## src/rtl/uart_tx_feeder.sv

```systemverilog
`default_nettype none
// +----------------------------------------------------------------------------+
// | Module      : uart_tx_feeder                                               |
// | Description : Byte FIFO and launch sequencer in front of a UART            |
// |               transmitter. Buffers fabric writes (up to one per clock) and |
// |               hands them one at a time to the transmitter, waiting for its |
// |               done pulse plus GAP_CLKS idle clocks between launches.       |
// | Ports       : i_Clock, i_Rst_L (async, active-low)                         |
// |               i_Wr_DV/i_Wr_Byte  - fabric write strobe and data            |
// |               i_Clr_Ovf          - synchronous clear of o_Overflow         |
// |               i_TX_Active/Done   - status from the UART transmitter        |
// |               o_TX_DV/o_TX_Byte  - launch pulse and byte to transmitter    |
// |               o_Full/o_Empty/o_Count - FIFO occupancy                      |
// |               o_Overflow         - sticky dropped-write flag               |
// |               o_Busy             - FIFO non-empty or sequencer not idle    |
// | Revision    : 1.0  initial release                                         |
// +----------------------------------------------------------------------------+
module uart_tx_feeder #(
  parameter int DEPTH    = 16,
  parameter int GAP_CLKS = 0
) (
  input  logic                   i_Clock,
  input  logic                   i_Rst_L,
  input  logic                   i_Wr_DV,
  input  logic [7:0]             i_Wr_Byte,
  input  logic                   i_Clr_Ovf,
  input  logic                   i_TX_Active,
  input  logic                   i_TX_Done,
  output logic                   o_TX_DV,
  output logic [7:0]             o_TX_Byte,
  output logic                   o_Full,
  output logic                   o_Empty,
  output logic [$clog2(DEPTH):0] o_Count,
  output logic                   o_Overflow,
  output logic                   o_Busy
);

  localparam int c_PTR_W = $clog2(DEPTH);
  localparam int c_CNT_W = c_PTR_W + 1;
  localparam int c_GAP_W = (GAP_CLKS > 1) ? $clog2(GAP_CLKS + 1) : 1;

  localparam logic [c_PTR_W-1:0] c_PTR_ONE  = c_PTR_W'(1);
  localparam logic [c_CNT_W-1:0] c_CNT_ONE  = c_CNT_W'(1);
  localparam logic [c_CNT_W-1:0] c_CNT_FULL = c_CNT_W'(DEPTH);
  localparam logic [c_CNT_W-1:0] c_CNT_ZERO = '0;
  localparam logic [c_GAP_W-1:0] c_GAP_LOAD = c_GAP_W'(GAP_CLKS);
  localparam logic [c_GAP_W-1:0] c_GAP_ONE  = c_GAP_W'(1);

  typedef enum logic [1:0] {
    ST_IDLE      = 2'd0,
    ST_ISSUE     = 2'd1,
    ST_WAIT_DONE = 2'd2,
    ST_GAP       = 2'd3
  } state_t;

  state_t               r_state;
  logic [7:0]           r_mem [DEPTH];
  logic [c_PTR_W-1:0]   r_wr_ptr;
  logic [c_PTR_W-1:0]   r_rd_ptr;
  logic [c_CNT_W-1:0]   r_count;
  logic [c_GAP_W-1:0]   r_gap_cnt;
  logic                 r_tx_dv;
  logic [7:0]           r_tx_byte;
  logic                 r_overflow;

  logic w_full;
  logic w_empty;
  logic w_wr_en;
  logic w_drop;
  logic w_launch;

  // Full/empty come from the registered count, so a pop in the same edge
  // never makes room for a write that arrives while full.
  assign w_full   = (r_count == c_CNT_FULL);
  assign w_empty  = (r_count == c_CNT_ZERO);
  assign w_wr_en  = i_Wr_DV && !w_full;
  assign w_drop   = i_Wr_DV && w_full;
  assign w_launch = (r_state == ST_IDLE) && !w_empty && !i_TX_Active;

  // Storage array carries no reset; validity is tracked by the count.
  always_ff @(posedge i_Clock) begin
    if (w_wr_en) begin
      r_mem[r_wr_ptr] <= i_Wr_Byte;
    end
  end

  always_ff @(posedge i_Clock or negedge i_Rst_L) begin
    if (!i_Rst_L) begin
      r_wr_ptr   <= '0;
      r_rd_ptr   <= '0;
      r_count    <= '0;
      r_overflow <= 1'b0;
    end else begin
      if (w_wr_en) begin
        r_wr_ptr <= r_wr_ptr + c_PTR_ONE;
      end
      if (w_launch) begin
        r_rd_ptr <= r_rd_ptr + c_PTR_ONE;
      end
      case ({w_wr_en, w_launch})
        2'b10:   r_count <= r_count + c_CNT_ONE;
        2'b01:   r_count <= r_count - c_CNT_ONE;
        default: r_count <= r_count;
      endcase
      // A drop in the same cycle as a clear keeps the flag set.
      if (w_drop) begin
        r_overflow <= 1'b1;
      end else if (i_Clr_Ovf) begin
        r_overflow <= 1'b0;
      end
    end
  end

  always_ff @(posedge i_Clock or negedge i_Rst_L) begin
    if (!i_Rst_L) begin
      r_state   <= ST_IDLE;
      r_gap_cnt <= '0;
      r_tx_dv   <= 1'b0;
      r_tx_byte <= 8'h00;
    end else begin
      r_tx_dv <= 1'b0;
      case (r_state)
        ST_IDLE: begin
          if (w_launch) begin
            r_tx_dv   <= 1'b1;
            r_tx_byte <= r_mem[r_rd_ptr];
            r_state   <= ST_ISSUE;
          end
        end
        ST_ISSUE: begin
          r_state <= ST_WAIT_DONE;
        end
        ST_WAIT_DONE: begin
          if (i_TX_Done) begin
            r_gap_cnt <= c_GAP_LOAD;
            r_state   <= (GAP_CLKS > 0) ? ST_GAP : ST_IDLE;
          end
        end
        ST_GAP: begin
          // Counter was loaded with GAP_CLKS; leaving at 1 yields exactly
          // GAP_CLKS clocks spent in this state.
          if (r_gap_cnt == c_GAP_ONE) begin
            r_state <= ST_IDLE;
          end else begin
            r_gap_cnt <= r_gap_cnt - c_GAP_ONE;
          end
        end
        default: begin
          r_state <= ST_IDLE;
        end
      endcase
    end
  end

  assign o_TX_DV    = r_tx_dv;
  assign o_TX_Byte  = r_tx_byte;
  assign o_Full     = w_full;
  assign o_Empty    = w_empty;
  assign o_Count    = r_count;
  assign o_Overflow = r_overflow;
  assign o_Busy     = (r_state != ST_IDLE) || !w_empty;

endmodule
`default_nettype wire

```

## config.mk

```make
export PLATFORM = ihp-sg13g2
export DESIGN_NAME = uart_tx_feeder
export DESIGN_NICKNAME = d
export VERILOG_FILES = /design/src/rtl/uart_tx_feeder.sv
export SDC_FILE = /design/constraint.sdc
export NUM_CORES = 1
export LEC_CHECK = 0
export BUFFER_PORTS_ARGS = -buffer_cell sg13g2_buf_2
export CAP_MARGIN = 5
export CORE_ASPECT_RATIO = 1.1
export CORE_UTILIZATION = 35
export CTS_CLUSTER_SIZE = 4
export DETAILED_ROUTE_END_ITERATION = 12
export GPL_TIMING_DRIVEN = 0
export SYNTH_ARGS = -nofsm -noshare
export SYNTH_HDL_FRONTEND = slang
export SYNTH_SLANG_ARGS = --single-unit
```

## constraint.sdc

```tcl
create_clock -name i_Clock -period 1.97 [get_ports i_Clock]
set_clock_uncertainty 0.2 [all_clocks]
set_input_delay 0 -clock i_Clock [delete_from_list [all_inputs] [get_ports i_Clock]]
set_output_delay 0 -clock i_Clock [all_outputs]
set_load 0.02 [all_outputs]
```

# == Word level (Yosys, flattened, before mapping) ==
# Memory sizes are Yosys's and may differ from the RTL's. A register that Yosys moved wholly into a read port is not among the register bits.
# Cells that the tools add are included.
# op_classes
addsub,5
eq_ne,9
mux,14
n_reduce_logical,18
# op_table
operator,n
$pmux 5 s2,1
$add 4x1->4 const B,2
$mux 1,8
$pmux 2 s4,1
$reduce_bool 2->1,4
$eq 2x2->1 const B,3
$mux 2,3
$ne 2x2->1 const B,3
$add 5x1->5 const B,1
$eq 5x5->1 const B,1
$logic_not 5->1,1
$sub 5x1->5 const B,1
$eq 2x1->1 const B,2
$logic_and 1x1->1,4
$logic_not 1->1,4
$reduce_and 2->1,2
$reduce_and 3->1,1
$logic_not 2->1,1
$pmux 1 s2,1
$logic_or 1x1->1,1
$sub 1x1->1 const B,1
# word_totals
regBits,18
ram_bits,128
output_inout_bits,18
word_cells,54
memories,1
# mem_list
name,words,width,read_ports,rd_ports_with_merged_regs,wr,line,rtl
r_mem,16,8,1,1,1,57,logic [7:0] r_mem [DEPTH];

# == Logic depth before layout (Yosys ltp) ==
# Gate-level depths: netlist (run 1).
# logic_depth
depth_word,6
mapped_depth,7

# == Least setup slack after synthesis (run 1) ==
# No wires, ideal clock.
# synth_timing
kind,register -> register
from,register r_count[2] (netlist: o_Count[2])
to,memory r_mem[15][0]
setup_ps,119
arrival_time_ps,1148
required_time_ps,1651
path_slack_ps,503
path_stages_with_launch,8
period_less_slack_ps,1467
cell_sequence,dfrbpq_1 -> buf_8 -> or4_1 -> buf_4 -> o21ai_1 -> nor3_2 -> buf_8 -> mux2_1
# synth_via
elab_chain_cells,5
# synth_lines
element,line,rtl
start: declaration,60,logic [c_CNT_W-1:0] r_count;
start signal: assignment,101,2'b10: r_count <= r_count + c_CNT_ONE;
start signal: assignment,102,2'b01: r_count <= r_count - c_CNT_ONE;
start signal: assignment,103,default: r_count <= r_count;
$eq 5x5->1,74,assign w_full = (r_count == c_CNT_FULL);
$logic_not 1->1,76,assign w_wr_en = i_Wr_DV && !w_full;
$logic_and 1x1->1,76,
$mux 1,82,if (w_wr_en) begin
$mux 1 (not written as such),83,r_mem[r_wr_ptr] <= i_Wr_Byte;
end: declaration,57,
# Every way passes these cells.

==> impl_metrics.tcl, run 1 <==
set metrics [dict create \
    status "finished with violations" \
    failed_checks "max-fanout violations" \
    rrSetupSlack_ns 0.07 \
    hold_viol 0 \
    synth_area_um2 13110 \
    fmax_mhz 526.5 \
    syn_inst 487 \
    slew_headroom_pct 83.65 \
    leakage_uw 1.411 \
    rr_endpoint "o_TX_Byte[3]" \
    viasPerCell 6.175 \
    die_area_um2 52250 \
    startpoint_type "flop" \
    pwr-share-seq_pct 48.3 \
    grt_pass1_vias 4959 \
    r2r_cells 8 \
    fin_ws_ns 0.07065 \
    cp_max_fo 8 \
    p_comb_share_pct 26.9 \
    yosys_warnings 1 \
    drt_wl_total_mm 25.53 \
    seq_area_um2 7544 \
    clk_path_buf_depth 3 \
    drc_errors 0 \
    drv_fanout 1 \
    root_buffer "buf_8" \
    critPathCaptureType "flop" \
    ioPinCount 32 \
    insertion_delay_ns 0.37 \
    p_clk_share_pct 24.8 \
    hold_depth 5 \
    tapCellCount 0 \
    antenna_found_initial 0 \
    hpwl_mm 17.89 \
    min_to "r_state[1]" \
    period_share_pct 96.41 \
    synth_xor_area_share_pct 1.218 \
    place_area_um2 14440 \
    synth.distinct_cells 31 \
    start_util_pct 35.60 \
    muxShareOfSynthArea_pct 31.21 \
    finalNonFillerCells 736 \
    dp_slack_ns -0.2651 \
    layout_common_cells "dfrbpq_1, mux2_1, tiehi" \
    die_w_um 219.5 \
    yosys.area_share.simple_pct 4.373 \
    path_clk_slew_ns 0.02 \
    design_area_um2 16300 \
    worst_slew_pin_slew_ns 0.4099 \
    wire_per_inst_um 34.69 \
    rsz0062_at_grt "false" \
    p_sw_uw 3075 \
    yosysSeqAreaShare_pct 57.54 \
    place.gp.congestion 0.4551 \
    drtIter0Drc 205 \
    vias 4545 \
    gr-total-overflow 0 \
    syn_to_final_growth_pct 24.33 \
    dr.pass1.iters 5 \
    core_region_area_um2 36830 \
    synth_comb_area_leader "multiplexers" \
    setup_viol 0 \
    required_ns 2.02 \
    cts_buffers 49 \
    criticalPathCategory "flop to flop" \
    multi_input_area_um2 4988 \
    grt_pass1_wl_mm 38.36 \
    ys_ff_latch 154 \
    max-vdd-ir-drop_mv 8.367 \
    reg2reg_from "r_rd_ptr[1]" \
    antennaDiodeCount 0 \
    synth.avg_cell_area_um2 26.92 \
    power_density_nw_per_um2 861.6 \
    min_path_type "primary input to flop" \
    cts_tree "done" \
    hold_start "i_TX_Done" \
    nets 746 \
    portBuffers 23 \
    synth_compound_area_share_pct 1.244 \
    cts_max_level 5 \
    grt.total_usage_pct 6.659 \
    final_util_pct 44.26 \
    mostFrequentLayoutCell "dfrbpq_1" \
    worstPathArrival_ns 1.95 \
    post-route-min-period_ns 1.899 \
    drive_above_1_share_pct 15.76 \
    final_max_slew_viol_count 0 \
    die_y_um 238.0 \
    p_sw_share_pct 21.89 \
    grt_max_degree 17 \
    num_rows 53 \
    n_fill_cell 2066 \
    cap_violations 0 \
    cts_sinks 154 \
    internal_power_uw 10970 \
    numPlacedInstances 665 \
    ys.flop_type "dfrbpq_1" \
    ant_nets 0 \
]
==> sequential cells by signal, indices dropped and copies added (netlist names), 2 cells and up <==
name	flops
r_mem	128
o_TX_Byte	8
o_Count	5
r_rd_ptr	4
r_wr_ptr	4
r_state	2
==> what timing repair did <==
item	in CTS	in global routing
setup buffers	0	1
hold buffers	15	0
gates cloned	0	0
pin swaps	0	2
resized for setup	7	12
endpoints found under the hold margin	136	0
endpoints found under the setup margin	9	66
==> power by group through the flow <==
| stage | clock, uW | sequential (uW) | combinational (uW) |
|---|---|---|---|
| finish | 3480 | 6780 | 3780 |
| floorplan | 0 | 6690 | 2840 |
| CTS | 3510 | 6790 | 3780 |
| global route | 3680 | 6890 | 4060 |
| detailed placement | 0 | 6820 | 3740 |
| global placement | 0 | 6740 | 3530 |
==> cell type report <==
class                      count  share of cell area (%)
multi-input combinational    269                   30.60
inverter                       5                  0.1670
clock inverter                 6                  0.2004
clock buffer                  49                   9.228
sequential                   154                   46.28
buffer                        58                   3.618
tie                          128                   5.699
timing repair buffer          67                   4.207
==> synthesized netlist by cell type, types with 2 or more instances <==
library cell | n | area share (%)
inv_1 | 5 | 0.21
or3_1 | 2 | 0.19
nor2b_1 | 7 | 0.48
mux2_1 | 152 | 21
o21ai_1 | 2 | 0.14
and4_1 | 4 | 0.44
mux4_1 | 35 | 10
a22oi_1 | 4 | 0.33
xnor2_1 | 8 | 0.89
buf_2 | 24 | 1.7
dfrbpq_1 | 154 | 58
nand3_1 | 11 | 0.76
buf_4 | 2 | 0.22
a21oi_1 | 2 | 0.14
nand2_1 | 6 | 0.33
a21o_1 | 2 | 0.19
buf_8 | 4 | 0.72
xor2_1 | 3 | 0.33
or4_1 | 2 | 0.22
buf_1 | 28 | 1.5
nor2_1 | 9 | 0.50
nor4_2 | 2 | 0.33
a221oi_1 | 3 | 0.33
nor3_1 | 6 | 0.42
nand4_1 | 4 | 0.33
==> critical path: stages (launching register included) <==
cell      delay (ns)
dfrbpq_1        0.16
buf_1           0.13
buf_2           0.15
buf_2           0.25
buf_2           0.19
buf_2           0.21
mux2_1          0.20
mux2_1          0.16
mux2_1          0.12
==> through the flow <==
stage               TNS, ns  total power (uW)  hold slack, ns
finish                    0             14040         0.02029
global route              0             14630         0.03550
CTS                       0             14090        0.006838
detailed placement   -1.260             10560       -0.009009
global placement          0             10270        -0.01203
floorplan                 0              9525         -0.1030
==> logic make-up after synthesis <==
family                    after synthesis
DFF                                   154
buffers and inverters                  63
AOI/OAI and AO/OA                      14
xor gates and xnor gates               11
muxes                                 187
other                                   1
and+or+nand+nor                        57
==> worst max path at each step <==
stage                startpoint           end  slack [ns]  cells past startpoint
floorplan            o_Count[2]  r_mem[15][0]        0.50                      7
global placement    r_rd_ptr[2]  o_TX_Byte[6]        0.20                      5
detailed placement  r_rd_ptr[0]  o_TX_Byte[3]       -0.27                      8
CTS                 r_rd_ptr[2]  o_TX_Byte[1]        0.02                      7
global route        r_rd_ptr[1]  o_TX_Byte[3]       0.005                      8
finish              r_rd_ptr[1]  o_TX_Byte[3]        0.07                      8
==> per-layer routing <==
metal   track usage, %  wire (um)  vias up
Metal1               -          -     2306
Metal2           16.77      13810     2134
Metal3           10.15      10870      105
Metal4          0.3886        854        0
Metal5               0          0        -
(Power assumes the default switching activity.)
==> run 2: changes to the inputs <==
--- a/config.mk
+++ b/config.mk
@@ -9,9 +9,11 @@
 export CAP_MARGIN = 5
 export CORE_ASPECT_RATIO = 1.1
 export CORE_UTILIZATION = 35
+export CTS_CLUSTER_DIAMETER = 150
 export CTS_CLUSTER_SIZE = 4
 export DETAILED_ROUTE_END_ITERATION = 12
 export GPL_TIMING_DRIVEN = 0
+export HOLD_SLACK_MARGIN = 0.12
 export SYNTH_ARGS = -nofsm -noshare
 export SYNTH_HDL_FRONTEND = slang
 export SYNTH_SLANG_ARGS = --single-unit
==> impl_metrics.tcl, run 2 (synthesized netlist as in run 1, its figures left out) <==
set metrics [dict create \
    fmax_mhz 532.8 \
    p_clk_share_pct 24.6 \
    cp_max_fo 8 \
    num_rows 53 \
    drtIter0Drc 220 \
    path_clk_slew_ns 0.02 \
    cts_sinks 154 \
    multi_input_area_um2 4988 \
    cts_max_level 5 \
    regMostFlops "r_mem" \
    post-route-min-period_ns 1.877 \
    leakage_uw 1.396 \
    dr.pass1.iters 4 \
    cts_tree "done" \
    cts_buffers 49 \
    reg2reg_from "r_rd_ptr[1]" \
    internal_power_uw 11070 \
    slew_headroom_pct 84.77 \
    status "finished with violations" \
    max-vdd-ir-drop_mv 8.352 \
    mostFrequentLayoutCell "dfrbpq_1" \
    metal4_length_um 909 \
    gr-total-overflow 0 \
    drt_wl_total_mm 26.04 \
    seq_area_um2 7544 \
    nets 769 \
    core_region_area_um2 36830 \
    clk_path_buf_depth 3 \
    largest_reg_flops 128 \
    worstPathArrival_ns 1.93 \
    failed_checks "max-fanout violations" \
    grt_pass1_vias 5077 \
    die_area_um2 52250 \
    drc_errors 0 \
    holdWs_ns 0.1170 \
    pwr-share-seq_pct 47.9 \
    vias 4657 \
    grt_max_degree 17 \
    drive_above_1_share_pct 15.28 \
    antenna_found_initial 0 \
    ant_nets 0 \
    viasPerCell 6.136 \
    min_path_type "flop to flop" \
    final_max_slew_viol_count 0 \
    grt.total_usage_pct 6.793 \
    p_sw_share_pct 21.82 \
    worst_slew_pin_slew_ns 0.3818 \
    hpwl_mm 17.89 \
    die_w_um 219.5 \
    syn_to_final_growth_pct 27.19 \
    period_share_pct 95.27 \
    portBuffers 23 \
    p_sw_uw 3091 \
    metal2_length_mm 14.10 \
    hold_start "r_mem[4][6]" \
    design_area_um2 16680 \
    n_fill_cell 2038 \
    wire_per_inst_um 34.31 \
    criticalPathCategory "flop to flop" \
    setup_viol 0 \
    cap_violations 0 \
    grt_pass1_wl_mm 39.22 \
    p_comb_share_pct 27.6 \
    rsz0062_at_grt "false" \
    crit_start "r_rd_ptr[1]" \
    power_density_nw_per_um2 849.3 \
    hold_viol 0 \
    root_buffer "buf_8" \
    startpoint_type "flop" \
    tapCellCount 0 \
    critPathCaptureType "flop" \
    insertion_delay_ns 0.37 \
    ioPinCount 32 \
    die_y_um 238.0 \
    wl_metal3_mm 11.03 \
    place.gp.congestion 0.4551 \
    start_util_pct 35.60 \
    drv_fanout 1 \
    place_area_um2 14440 \
    antennaDiodeCount 0 \
    layout_common_cells "dfrbpq_1, mux2_1, tiehi" \
    required_ns 2.02 \
]
run 2: cell types whose count changed in the layout (fill, tap and decap cells not counted), sizes merged:
cell         delta
dlygate4sd3    +23
run 2: repair_timing:
action,CTS,global route
hold endpoints to repair,165,0
setup buffers,0,1
hold buffers,38,0
setup endpoints to repair,9,66
pin swaps,0,2
gates resized for setup,7,12
run 2: area by class of cell:
cell class,count,area share [%]
flip-flops and latches,154,45.24
plain buffers,58,3.536
inverters,5,0.1632
tie cells,128,5.571
clock inverters,6,0.1958
multi-input cells,269,29.91
repair buffers,90,6.365
clock buffers,49,9.020
run 2: per-layer routing:
metal,part of all wire [%],global-route usage (%),up-vias
Metal5,0,0,-
Metal4,3.5,0.3721,0
Metal3,42,10.30,114
Metal2,54,17.20,2192
Metal1,-,-,2351
run 2: power groups by stage:
stage                     clock (uW)  sequential [uW]  combinational, uW
after CTS                       3510             6780               3900
after floorplan                    0             6690               2840
after global routing            3680             6880               4190
after global placement             0             6740               3530
final                           3480             6780               3910
after detailed placement           0             6820               3740
run 2: through the flow:
step	worst slack (ns)	utilization (%)	total power, uW	setup TNS (ns)	std cells
floorplan	0.5025	-	9525	0	614
global placement	0.2044	38.67	10270	0	637
detailed placement	-0.2651	39.22	10560	-1.260	665
CTS	0.01991	45.11	14200	0	758
global route	0.004799	45.28	14750	0	759
finish	0.09313	45.28	14160	0	759
run 2: critical path: stages (launching register included):
cell and delay (ns):
dfrbpq_1 0.16, buf_1 0.13, buf_2 0.14, buf_2 0.24
buf_2 0.19, buf_2 0.21, mux2_1 0.20, mux2_1 0.15
mux2_1 0.12
run 2: final timing paths:
kind | end | slack (ns) | cells after the start
setup / recovery | o_TX_Byte[3] | 0.09 | 8
setup reg to reg | o_TX_Byte[3] | 0.09 | 8
min in group asynchronous | o_Count[4] | 0.16 | 3
max in group asynchronous | r_gap_cnt | 1.04 | 4
hold reg to reg | r_mem[4][6] | 0.12 | 1
hold / removal | r_mem[4][6] | 0.12 | 1
==> run 3: changes to the inputs <==
--- a/config.mk
+++ b/config.mk
@@ -5,6 +5,7 @@
 export SDC_FILE = /design/constraint.sdc
 export NUM_CORES = 1
 export LEC_CHECK = 0
+export ABC_AREA = 1
 export BUFFER_PORTS_ARGS = -buffer_cell sg13g2_buf_2
 export CAP_MARGIN = 5
 export CORE_ASPECT_RATIO = 1.1
@@ -12,7 +13,6 @@
 export CTS_CLUSTER_DIAMETER = 150
 export CTS_CLUSTER_SIZE = 4
 export DETAILED_ROUTE_END_ITERATION = 12
-export GPL_TIMING_DRIVEN = 0
 export HOLD_SLACK_MARGIN = 0.12
 export SYNTH_ARGS = -nofsm -noshare
 export SYNTH_HDL_FRONTEND = slang
==> impl_metrics.tcl, run 3 <==
set metrics [dict create \
    fin_total_pwr_uw 14850 \
    ioPinCount 32 \
    post-route-min-period_ns 1.902 \
    antenna_found_initial 0 \
    antennaDiodeCount 0 \
    largest_reg_flops 128 \
    yosys-top-cells-area "dfrbpq_1, o21ai_1, nand2_1, nand3_1, nand2b_1" \
    seq_area_um2 7546 \
    p_comb_share_pct 31.3 \
    drive_above_1_share_pct 10.30 \
    multi_input_area_um2 4819 \
    grt_max_degree 17 \
    dr.pass1.iters 4 \
    yosys.area.top_type "dfrbpq_1" \
    required_ns 2.02 \
    wire_per_inst_um 24.42 \
    pwr-share-seq_pct 45.2 \
    cp_max_fo 8 \
    gr-total-overflow 0 \
    period_share_pct 96.52 \
    drtIter0Drc 324 \
    yosysMostFrequentCell "o21ai_1" \
    yosysSeqAreaShare_pct 58.16 \
    die_y_um 236.9 \
    hpwl_mm 19.58 \
    final_max_slew_viol_count 0 \
    status "finished with violations" \
    grt.total_usage_pct 7.592 \
    path_clk_slew_ns 0.03 \
    synth.avg_cell_area_um2 16.72 \
    p_sw_uw 3775 \
    portBuffers 31 \
    ant_nets 0 \
    max-vdd-ir-drop_mv 17.73 \
    synth.distinct_cells 28 \
    worst_slew_pin_slew_ns 0.4292 \
    tns_ns 0 \
    core_region_area_um2 36640 \
    grt_pass1_vias 6835 \
    place.gp.congestion 0.4864 \
    clk_path_buf_depth 3 \
    min_path_type "flop to flop" \
    syn_to_final_growth_pct 42.67 \
    startpoint_type "primary input" \
    holdWs_ns 0.1139 \
    drc_errors 0 \
    drt_wl_total_mm 28.94 \
    slew_headroom_pct 82.88 \
    worstPathArrival_ns 1.95 \
    drv_fanout 1 \
    synth_common_cells "o21ai_1, dfrbpq_1, nand2_1" \
    cap_violations 0 \
    netlist.area_leader.share_pct 58.16 \
    hold_viol 0 \
    tapCellCount 0 \
    cts_sinks 154 \
    p_sw_share_pct 25.42 \
    layout_common_cells "o21ai_1, dlygate4sd3_1, dfrbpq_1" \
    critPathCaptureType "flop" \
    n_fill_cell 2080 \
    setup_viol 0 \
    cts_max_level 5 \
    regMostFlops "r_mem" \
    die_w_um 218.6 \
    fmax_mhz 525.9 \
    criticalPathCategory "primary input to flop" \
    start_util_pct 35.41 \
    vias 6717 \
    yosys_warnings 1 \
    rsz0062_at_grt "false" \
    synth_area_um2 12970 \
    internal_power_uw 11070 \
    final_util_pct 50.52 \
    die_area_um2 51780 \
    ys.flop_type "dfrbpq_1" \
    nets 1195 \
    leakage_uw 1.274 \
    insertion_delay_ns 0.37 \
    grt_pass1_wl_mm 45.39 \
    num_rows 53 \
    p_clk_share_pct 23.5 \
    cts_tree "done" \
    viasPerCell 5.668 \
    failed_checks "max-fanout violations" \
    syn_inst 776 \
    power_density_nw_per_um2 802.3 \
    ys_ff_latch 154 \
    cts_buffers 49 \
    root_buffer "buf_8" \
]
[run 3: cell count changes after synthesis, sizes merged, moves of 35 or more]
cell,change
mux2,-152
mux4,-35
nand2,+167
nand2b,+46
nand3,+46
o21ai,+153
[run 3: power groups by stage]
stage	registers, uW	clock network [uW]	logic, uW
after floorplan	6640	0	2190
after global placement	6780	0	3050
after detailed placement	6800	0	3110
after CTS	6690	3510	4570
after global routing	6820	3660	5080
final	6710	3490	4650
[run 3: worst paths after layout]
kind	depth (start not counted)	slack, ns	from	end
max reg2reg	10	0.13	o_Count[0]	r_mem[6][2]
min	2	0.11	r_mem[7][4]	r_mem[7][4]
max	10	0.07	i_Wr_DV	r_mem[6][2]
min in group asynchronous	3	0.25	i_Rst_L	o_TX_Byte[3]
max in group asynchronous	3	1.13	i_Rst_L	o_TX_DV
min reg2reg	2	0.11	r_mem[7][4]	r_mem[7][4]
[run 3: metal layers]
layer	part of all wire [%]	vias to the layer above	routed length (um)	global-route usage, %
Metal1	-	3434	-	-
Metal4	4.5	2	1309	0.3289
Metal2	53	3090	15250	19.30
Metal3	43	191	12360	11.66
Metal5	0.062	-	18	0
[run 3: cells by family (layout without fill, tap and decap cells)]
| group | after synthesis | after routing | synth area share, % |
|---|---|---|---|
| AOI/OAI and AO/OA | 213 | 213 | 15.59 |
| xor gates and xnor gates | 9 | 9 | 1.007 |
| buffers and inverters | 82 | 364 | 4.644 |
| DFF | 154 | 154 | 58.16 |
| other | 1 | 128 | 0.05595 |
| and+or+nand+nor | 317 | 317 | 20.55 |
[run 3: layout make-up]
type / count / share of cell area (%)
sequential: 154 / 40.77
multi-input combinational: 539 / 26.04
timing repair buffer: 277 / 18.91
clock buffer: 49 / 8.127
tie: 128 / 5.019
inverter: 32 / 0.9607
clock inverter: 6 / 0.1765
[run 3: what timing repair did]
action	CTS	global route
hold buffers	155	0
endpoints found under the hold margin	180	0
gates resized for setup	0	2
setup buffers	0	4
endpoints found under the setup margin	0	7
[run 3: critical path, cell delays in order]
cell           delay, ns
dlygate4sd3_1       0.34
buf_2               0.07
dlygate4sd3_1       0.38
nand2_2             0.06
buf_2               0.14
nor3_2              0.17
nand2_2             0.09
buf_1               0.18
o21ai_1             0.12
dlygate4sd3_1       0.39
[run 3: per-stage QoR]
step	worst slack (ns)	cells	instance area [um2]
floorplan	0.5507	903	13890
global placement	0.3724	971	14410
detailed placement	0.3255	971	14410
CTS	0.01962	1181	18480
global route	0.007444	1185	18510
finish	0.06849	1185	18510
